<file path="src/rtl/imm_gen_pipe.sv">
// Pipelined RISC-V immediate generator: I/S/B/J/U/zimm decode behind a 2-entry skid-buffered valid/ready stage.
// Define IMM_GEN_ERR_EN to add out_err, flagging reserved format codes alongside the (zero) immediate.
module imm_gen_pipe #(
   parameter int XLEN  = 32,
   parameter int TAG_W = 8
) (
   input  logic             clk,
   input  logic             rst_n,
   input  logic             in_valid,
   output logic             in_ready,
   input  logic [31:0]      in_inst,
   input  logic [2:0]       in_imm_src,
   input  logic [TAG_W-1:0] in_tag,
   output logic             out_valid,
   input  logic             out_ready,
   output logic [XLEN-1:0]  out_imm,
`ifdef IMM_GEN_ERR_EN
   output logic             out_err,
`endif
   output logic [TAG_W-1:0] out_tag
);

`ifdef IMM_GEN_ERR_EN
   localparam int EW = 1;
`else
   localparam int EW = 0;
`endif
   localparam int PW = XLEN + TAG_W + EW;

   logic [XLEN-1:0] w_sext;
   logic [XLEN-1:0] w_imm;
   logic            w_err;
   logic [PW-1:0]   w_pay;
   logic            w_unused_opcode;
   logic            w_main_free;
   logic            w_acc;

   logic [PW-1:0]   r_main;
   logic [PW-1:0]   r_skid;
   logic            r_main_valid;
   logic            r_skid_valid;

   assign w_sext          = {XLEN{in_inst[31]}};
   assign w_err           = in_imm_src[2] & in_imm_src[1];
   assign w_unused_opcode = ^in_inst[6:0];

   always_comb begin
      w_imm = '0;
      case (in_imm_src)
         3'b000: begin
            w_imm       = w_sext;
            w_imm[11:0] = in_inst[31:20];
         end
         3'b001: begin
            w_imm       = w_sext;
            w_imm[11:0] = {in_inst[31:25], in_inst[11:7]};
         end
         3'b010: begin
            w_imm       = w_sext;
            w_imm[12:0] = {in_inst[31], in_inst[7], in_inst[30:25], in_inst[11:8], 1'b0};
         end
         3'b011: begin
            w_imm       = w_sext;
            w_imm[20:0] = {in_inst[31], in_inst[19:12], in_inst[20], in_inst[30:21], 1'b0};
         end
         3'b100: begin
            w_imm       = w_sext;
            w_imm[31:0] = {in_inst[31:12], 12'b0};
         end
         3'b101: begin
            w_imm[4:0] = in_inst[19:15];
         end
         default: w_imm = '0;
      endcase
   end

`ifdef IMM_GEN_ERR_EN
   assign w_pay = {w_err, in_tag, w_imm};
`else
   assign w_pay = {in_tag, w_imm};
`endif

   // in_ready comes straight from the skid flag, so out_ready never reaches it combinationally
   assign in_ready    = ~r_skid_valid;
   assign w_acc       = in_valid & in_ready;
   assign w_main_free = ~r_main_valid | out_ready;

   always_ff @(posedge clk or negedge rst_n) begin
      if (!rst_n) begin
         r_main       <= '0;
         r_skid       <= '0;
         r_main_valid <= 1'b0;
         r_skid_valid <= 1'b0;
      end else if (w_main_free) begin
         if (r_skid_valid) begin
            r_main       <= r_skid;
            r_main_valid <= 1'b1;
            r_skid_valid <= 1'b0;
         end else if (w_acc) begin
            r_main       <= w_pay;
            r_main_valid <= 1'b1;
         end else begin
            r_main_valid <= 1'b0;
         end
      end else if (w_acc) begin
         r_skid       <= w_pay;
         r_skid_valid <= 1'b1;
      end
   end

   assign out_valid = r_main_valid;
   assign out_imm   = r_main[XLEN-1:0];
   assign out_tag   = r_main[XLEN +: TAG_W];
`ifdef IMM_GEN_ERR_EN
   assign out_err   = r_main[PW-1];
`endif

endmodule

</file>
<file path="config.mk">
export PLATFORM = asap7
export DESIGN_NAME = imm_gen_pipe
export DESIGN_NICKNAME = d
export VERILOG_FILES = /design/src/rtl/imm_gen_pipe.sv
export SDC_FILE = /design/constraint.sdc
export NUM_CORES = 1
export LEC_CHECK = 0
export ABC_CLOCK_PERIOD_IN_PS = 565
export BUFFER_PORTS_ARGS = -buffer_cell BUFx2_ASAP7_75t_R
export CORE_MARGIN = 1
export CORE_UTILIZATION = 40
export CORNER = TC
export CTS_CLUSTER_DIAMETER = 50
export DETAILED_ROUTE_END_ITERATION = 8
export GPL_ROUTABILITY_DRIVEN = 0
export MAX_ROUTING_LAYER = M5
export PLACE_DENSITY = 0.62
export SLEW_MARGIN = 20
export SYNTH_ARGS = -nofsm -noshare
export SYNTH_HDL_FRONTEND = slang
export SYNTH_SLANG_ARGS = --single-unit
</file>
<file path="constraint.sdc">
# times in ps, capacitances in fF
create_clock -name clk -period 565 [get_ports clk]
set_clock_uncertainty 10 [all_clocks]
set_input_delay 28.25 -clock clk [delete_from_list [all_inputs] [get_ports clk]]
set_output_delay 28.25 -clock clk [all_outputs]
set_load 1 [all_outputs]
</file>
==> results by group, run 1 <==
Outcome
  – Status: completed

Finish
  – Fillers: a little over 800
  – Ant. Diodes: 0
  – Fraction of layout cells with a size suffix above 1: 30.7%
  – Layout Utilization: 50.1%
  – Layout Nets: 687
  – Layout overhead on the synthesized area: 23.4%

Timing
  – FMAX: between 2000 and 3000 MHz
  – Slew margin rel.: roughly 34%
  – Final setup fails: 0
  – Crit path time final: slightly below 400 ps
  – Endpoints failing hold: 0
  – Final worst path period share: 69.8%
  – Final Slew Violations: 0
  – Total negative slack: 0 ps
  – Final hold slack: between 2 and 3 ps
  – Measured slew at the worst slew-check pin: around 210 ps
  – RSZ-0062 raised after global routing: no

Clocking
  – Num CTS Buffers: 9
  – TritonCTS clock tree: done
  – Clk Tree Root Cell: BUFx4
  – Clk Latency, worst-skew pair: ~65 ps
  – Postcts setup bufs: 0
  – Reg clk slew, reported paths: roughly 25 ps
  – Post_cts resized: 0
  – CTS sink count: between 80 and 90
  – Cts hold-fix bufs: 42
  – Deepest clock path buffer count: 2
  – H-Tree Depth: 3

Run
  – Max-capacitance violation count: 0

Floorplan
  – Core area: around 160 um2
  – Die Footprint: 220 um2
  – Die height: approximately 15 um
  – IO Count: 89
  – DIE WIDTH: roughly 15 um
  – FP Rows: between 40 and 50
  – Starting Density: between 40% and 50%

Worst hold path
  – Worst min path class: input pin to flop
  – WHS Path Cells: 4
  – Min-Delay Startpoint: in_inst[9]
  – Hold worst-path end: r_skid[2]

Setup path
  – Worst Path Arrival: 432 ps
  – Largest fanout on the critical path: 18
  – R2R depth: 4
  – Startpoint Class: flop
  – Setup CP Type: flop to flop
  – Reg2reg end: r_skid[30]
  – CP endpoint kind: flop
  – Critical Path RT: about 600 ps
  – R2r startpoint: r_skid_valid
  – R2R setup slack: 171 ps

Routing
  – Remaining DRCs: 0
  – DRT Pass-1 Iters: 4
  – Iter 0 DRT Violations: 85
  – Routed vias/inst: between 6 and 7
  – Drt wl/cell: slightly above 2 um
  – Antenna Nets Post-Route: 0
  – Vias: about 5000
  – Total Routed Length: about 1500 um

Yosys
  – FF+latch count, synth: slightly above 80
  – Synth warn: 1
  – Most frequent cell after synthesis: DFFASRHQNx1
  – Post-synthesis sequential area ratio: 47.1%
  – Synth area leaders: DFFASRHQNx1 (47%), AO21x1 (5.6%), AOI21x1 (5.0%)
  – List of most frequent post-synthesis cells: DFFASRHQNx1 (82), INVx1 (62), AO21x1 (42)
  – Mean Syn Cell Area: 0.147 um2
  – Ys async rst share: 100%
  – Synthesized instance count: 448
  – Area leader, netlist: DFFASRHQNx1
  – Synthesized cell area: 66.0 um2
  – Netlist cell types: 33
  – Post-synth top area share: between 40% and 50%
  – Post-synth top flop: DFFASRHQNx1

Pwr
  – Pleak: ~50 nW
  – Power, Total: roughly 0.48 mW
  – PD cells: 5870 nW/um2
  – Max VDD drop: roughly 1600 uV

GRT
  – First-pass GRT wire length: 2350 um
  – Largest net degree at the start of global routing: slightly above 80
  – Vias in the first global route: approximately 4700
  – All-Layer GR Usage: 10.7%
  – Gr ovfl total: 0

Placed design
  – Hpwl dp: slightly below 1000 um
  – I/O Buffers: between 80 and 90
-- flip-flops by register name (all words and copies together) (netlist names) --
signal,cells
r_main,40
r_skid,40
out_valid,1
r_skid_valid,1
-- worst max-delay path, cell delays in order, from the launching register on --
cell and delay [ps]:
DFFASRHQNx1 120, INVx1 30, OR4x1 110, BUFx3 67, AOI22x1 25
-- cell families (layout without fill, tap and decap cells) --
logic type | Yosys count | count (layout) | synth area share, %
flops | 82 | 82 | 47.1
compound gates | 135 | 135 | 23.9
buf+inv | 101 | 216 | 9.81
simple gates | 127 | 127 | 18.6
xor+xnor | 2 | 2 | 0.486
other cells | 1 | 82 | 0.0663
-- routing by layer --
layer | global-route usage, % | routed length [um]
M7 | - | 0
M6 | - | 0
M5 | 3.27 | 61
M4 | 1.83 | 112
M3 | 16.5 | 740
M2 | 18.7 | 591
-- power breakdown --
part	leakage, nW	total [mW]	internal, mW	switching, mW
registers	14.5	0.221	0.195	0.0258
logic	33.9	0.143	0.0699	0.0726
clock network	2.24	0.114	0.0562	0.0580
total	50.6	0.478	0.321	0.156
-- worst max path at each step --
| stage | from | endpoint | depth (start not counted) | slack (ps) |
|---|---|---|---|---|
| 2_1_floorplan | out_valid | r_main[11] | 5 | 327 |
| 4_1_cts | r_skid_valid | r_skid[29] | 4 | 179 |
| 3_3_place_gp | r_skid_valid | r_skid[30] | 4 | 182 |
| 6_report | r_skid_valid | r_skid[30] | 4 | 171 |
| 3_5_place_dp | r_skid_valid | r_skid[30] | 4 | 177 |
| 5_1_grt | r_skid_valid | r_skid[30] | 4 | 165 |
-- placed cells by master (no fill, tap or decap), types with 2 or more instances in the layout --
master / count
AND2x2: 7
AND3x1: 22
AND5x1: 14
AND5x2: 2
AO21x1: 41
AO22x1: 5
AO22x2: 8
AOI21x1: 28
AOI221x1: 4
AOI22x1: 17
BUFx16f: 3
BUFx2: 129
BUFx3: 6
BUFx4: 9
BUFx8: 3
DFFASRHQNx1: 82
INVx1: 62
NAND2x1: 30
NOR2x1: 17
OA211x2: 9
OA21x2: 12
OAI22x1: 8
OR3x1: 17
OR4x1: 15
TIEHIx1: 82
-- cell type report --
class | instances | area [um2] | share of cell area (%)
flip-flops and latches | 82 | 31.1 | 38.2
multi-input cells | 264 | 28.4 | 34.9
repair buffers | 138 | 11.1 | 13.6
tie cells | 82 | 3.59 | 4.41
inverters | 63 | 2.77 | 3.40
well taps | 94 | 2.74 | 3.37
clock buffers | 14 | 1.72 | 2.11
clock inverters | 1 | 0.0729 | 0.0896
-- through the flow --
step | worst slack, ps | std cells | instance area, um2
after floorplan | 327 | 529 | 69.5
after global placement | 182 | 671 | 74.9
after detailed placement | 177 | 671 | 74.9
after CTS | 179 | 728 | 79.8
after global routing | 165 | 738 | 81.4
final | 171 | 738 | 81.4
Note: power is estimated with default switching activity, not from simulation.
==> run 2, diff against run 1 <==
- ABC_CLOCK_PERIOD_IN_PS: 565 -> 375
- clock period: 565 -> 375 ps (I/O delays scaled with it)
==> results by group, run 2 (synthesized netlist as in run 1, its figures left out) <==
Outcome
  – Status: completed

Setup path
  – Startpoint Class: flop
  – Crit path cell chain: BUFx3 > AND3x1 > BUFx6f > AND5x1 > AOI21x1
  – Setup CP Type: flop to flop
  – Worst Path Arrival: 362 ps
  – CP endpoint kind: flop
  – CP peak stage delay: around 75 ps
  – Critical Path RT: between 400 and 500 ps
  – CP bufs+invs: 2
  – CP max-delay cell: DFFASRHQNx1
  – Largest fanout on the critical path: 27
  – Cell family with the largest share of critical-path delay: simple AND/OR/NAND/NOR gates

Routing
  – Remaining DRCs: 0
  – Antenna Nets Post-Route: 0
  – Routed length on M4: about 110 um
  – DRT M2 WL: 564 um
  – Total Routed Length: between 1500 and 2000 um
  – Vias: 5105
  – Drt wl/cell: about 2.0 um
  – M3 wire length: around 770 um
  – Routed vias/inst: 6.70
  – Iter 0 DRT Violations: ~110
  – DRT Pass-1 Iters: 4

Finish
  – Layout Nets: 710
  – Layout overhead on the synthesized area: 26.1%
  – Fillers: 855
  – Ant. Diodes: 0
  – Most frequent cells in the layout: BUFx2 (147), DFFASRHQNx1 (82), TIEHIx1 (82)
  – Fraction of layout cells with a size suffix above 1: between 30 and 40%
  – Commonest non-fill, non-tap cell in the layout: BUFx2
  – Largest regs: r_main (40), r_skid (40)

Clocking
  – Clk Tree Root Cell: BUFx4
  – Postcts setup bufs: 0
  – H-Tree Depth: 3
  – Num CTS Buffers: 9
  – Cts hold-fix bufs: between 60 and 70
  – Reg clk slew, reported paths: approximately 26 ps
  – TritonCTS clock tree: done
  – Deepest clock path buffer count: 2
  – Clk Latency, worst-skew pair: about 64 ps
  – CTS sink count: roughly 80
  – Post_cts resized: 0

Pwr
  – PD cells: just under 9000 nW/um2
  – Max VDD drop: roughly 2400 uV
  – Pleak: 52.7 nW

Placed design
  – I/O Buffers: 81
  – Pre-CTS setup slack: a little over 70 ps
  – Hpwl dp: between 900 and 1000 um

Timing
  – Final hold slack: about 3.2 ps
  – Final setup fails: 0
  – Final worst setup slack: approximately 60 ps
  – Total negative slack: 0 ps
  – Measured slew at the worst slew-check pin: 122 ps
  – Final worst path period share: 83.9%
  – Slew margin rel.: about three fifths
  – Endpoints failing hold: 0
  – RSZ-0062 raised after global routing: no
  – FMAX: about 3200 MHz
  – Final Slew Violations: 0
  – Crit path time final: between 300 and 400 ps

Floorplan
  – Die height: around 15 um
  – IO Count: slightly below 90
  – Starting Density: between 40% and 50%
  – DIE WIDTH: between 10 and 15 um
  – Die Footprint: approximately 220 um2
  – Core area: roughly 160 um2
  – FP Rows: 47

GRT
  – First-pass GRT wire length: around 2400 um
  – Gr ovfl total: 0
  – Vias in the first global route: ~4700
  – Largest net degree at the start of global routing: between 80 and 90
  – All-Layer GR Usage: around 11%

Worst hold path
  – Worst min path class: input pin to flop

Run
  – Max-capacitance violation count: 0
run 2: layout make-up:
| class | count | area [um2] | share of cell area, % |
|---|---|---|---|
| clock inverter | 2 | 0.160 | 0.193 |
| sequential | 82 | 31.1 | 37.4 |
| inverter | 63 | 2.77 | 3.33 |
| tie | 82 | 3.59 | 4.31 |
| multi-input combinational | 264 | 28.4 | 34.1 |
| timing repair buffer | 161 | 12.6 | 15.1 |
| tap | 94 | 2.74 | 3.30 |
| clock buffer | 14 | 1.88 | 2.26 |
run 2: per-layer routing:
layer,GRT usage [%],up-vias,share of wire (%)
M4,2.12,63,7.3
M7,-,-,0
M6,-,0,0
M3,16.5,310,51
M5,2.84,0,4.1
M2,19.0,2829,38
M1,-,1903,-
run 2: worst min-delay path, delay by kind of cell:
kind,cells,cell delay [ps]
compound gates,1,11
buf+inv,3,53
simple gates,1,12
run 2: per-stage QoR:
stage                     power, mW  instance area [um2]  cells  util, %
after floorplan               0.484                 69.5    529        -
after global placement        0.540                 75.6    677     46.6
after detailed placement      0.542                 75.6    677     46.6
after CTS                     0.743                 82.1    754     50.6
after global routing          0.768                 83.2    762     51.2
final                         0.741                 83.2    762     51.2
run 2: worst paths after layout:
check	startpoint	end	slack, ps	cells after the start
min reg2reg	r_skid[11]	r_skid[11]	46	1
max reg2reg	r_skid_valid	r_skid[16]	60	5
max in group asynchronous	rst_n	r_main[11]	275	7
max	r_skid_valid	r_skid[16]	60	5
min	in_inst[23]	r_skid[23]	3	5
min in group asynchronous	rst_n	r_skid[29]	11	6
run 2: report_power, final:
part,leakage (nW),internal (mW),switching (mW)
logic,35.5,0.110,0.112
clock network,2.65,0.0966,0.0910
registers,14.5,0.294,0.0376
==> run 3, diff against run 2 <==
- ABC_CLOCK_PERIOD_IN_PS: 375 -> 310
- clock period: 375 -> 310 ps (I/O delays scaled with it)
==> results by group, run 3 (synthesized netlist as in run 1, its figures left out) <==
Routing
  – Remaining DRCs: 0
  – M3 wire length: between 700 and 800 um
  – Antenna Nets Post-Route: 0
  – Total Routed Length: about 1500 um
  – DRT M2 WL: ~600 um
  – Routed length on M4: between 100 and 150 um
  – Routed vias/inst: about 6.6
  – Vias: approximately 5100
  – Iter 0 DRT Violations: 155
  – DRT Pass-1 Iters: 3
  – Drt wl/cell: about 2.0 um

Setup path
  – CP bufs+invs: 2
  – CP max-delay cell: DFFASRHQNx1
  – Crit path cell chain: NOR2x2 > AND3x1 > BUFx6f > NOR2x1 > AO21x1 > BUFx2
  – R2R depth: 6
  – CP peak stage delay: about 78 ps
  – Worst Setup SP: out_valid
  – Setup CP Type: flop to flop
  – Cell family with the largest share of critical-path delay: simple AND/OR/NAND/NOR gates
  – Largest fanout on the critical path: 19
  – CP endpoint kind: flop
  – Worst Path Arrival: between 300 and 400 ps
  – R2r startpoint: out_valid
  – Critical path capture point: r_skid[32]
  – R2R setup slack: about 28 ps
  – Critical Path RT: 361 ps
  – Reg2reg end: r_skid[32]
  – Startpoint Class: flop
  – Levels on crit path: 6

Timing
  – Endpoints failing hold: 0
  – Slew margin rel.: 48.7%
  – Final worst setup slack: 28.2 ps
  – Final setup fails: 0
  – Measured slew at the worst slew-check pin: approximately 160 ps
  – Total negative slack: 0 ps
  – FMAX: 3550 MHz
  – Final Slew Violations: 0
  – Final hold slack: roughly 2.2 ps
  – Crit path time final: about 280 ps
  – Final worst path period share: between 90% and 100%
  – RSZ-0062 raised after global routing: no

Pwr
  – PD cells: 10700 nW/um2
  – Pleak: between 50 and 60 nW
  – Max VDD drop: 3120 uV
  – Power, Total: about 0.90 mW

Finish
  – Most frequent cells in the layout: BUFx2 (152), DFFASRHQNx1 (82), TIEHIx1 (82)
  – Layout overhead on the synthesized area: 26.5%
  – Layout Utilization: approximately half
  – Cell area after layout: roughly 83 um2
  – Finished Layout Cells: between 700 and 800
  – Layout Nets: 717
  – Fraction of layout cells with a size suffix above 1: between 30% and 40%
  – Commonest non-fill, non-tap cell in the layout: BUFx2
  – Ant. Diodes: 0
  – Largest regs: r_main (40), r_skid (40)

Placed design
  – Hpwl dp: 1030 um
  – Pre-CTS setup slack: ~36 ps
  – I/O Buffers: 81
  – DP Area: around 76 um2
  – # placed instances: ~680

Clocking
  – Deepest clock path buffer count: 2
  – TritonCTS clock tree: done
  – Clk Latency, worst-skew pair: around 64 ps
  – H-Tree Depth: 3
  – Num CTS Buffers: 9
  – Reg clk slew, reported paths: roughly 26 ps
  – Postcts setup bufs: 0
  – Clk Tree Root Cell: BUFx4
  – CTS sink count: 82

Floorplan
  – Starting Density: between 40% and 50%
  – DIE WIDTH: around 15 um
  – Die height: 14.8 um
  – Core area: approximately 160 um2
  – IO Count: between 80 and 90
  – FP Rows: 47
  – Die Footprint: roughly 220 um2

Run
  – Max-capacitance violation count: 0

Outcome
  – Status: completed

Worst hold path
  – Worst min path class: input pin to flop

GRT
  – First-pass GRT wire length: approximately 2500 um
  – Vias in the first global route: around 4800
  – All-Layer GR Usage: approximately 11%
  – Gr ovfl total: 0
  – Largest net degree at the start of global routing: 37
-- run 3: layout make-up --
cell class / instances / area (um2)
tap: 94 / 2.74
inverter: 63 / 2.77
fill: 867 / 79.0
multi-input combinational: 264 / 28.4
tie: 82 / 3.59
clock buffer: 14 / 1.85
clock inverter: 2 / 0.175
timing repair buffer: 168 / 12.8
sequential: 82 / 31.1
-- run 3: worst min-delay path by stage --
stage                       to  slack, ps  cells after the start         from
finish              r_main[31]          2                      5  in_inst[31]
floorplan            out_valid        -16                      0        rst_n
global route        r_skid[31]       0.07                      4  in_inst[31]
global placement    r_main[28]         27                      1        rst_n
CTS                 r_main[31]       0.03                      5  in_inst[31]
detailed placement  r_main[28]         28                      1        rst_n
-- run 3: report_power, final --
group	internal [mW]	switching, mW	total [mW]
Combinational	0.133	0.136	0.269
Clock	0.115	0.110	0.225
Sequential	0.356	0.0460	0.402
Total	0.603	0.292	0.896
-- run 3: worst min-delay path: cells and delay by family --
kind	cells	cell delay, ps
compound gates	2	30
simple gates	1	11
buf+inv	2	36
-- run 3: repair_timing --
item | CTS | global route
hold buffers | 70 | 2
resized for setup | 0 | 0
endpoints found under the hold margin | 95 | 2
-- run 3: metal layers --
| layer | GRT usage (%) | share of wire, % |
|---|---|---|
| M5 | 3.39 | 4.4 |
| M2 | 20.0 | 39 |
| M7 | - | 0 |
| M6 | - | 0 |
| M4 | 1.59 | 6.7 |
| M3 | 17.3 | 50 |
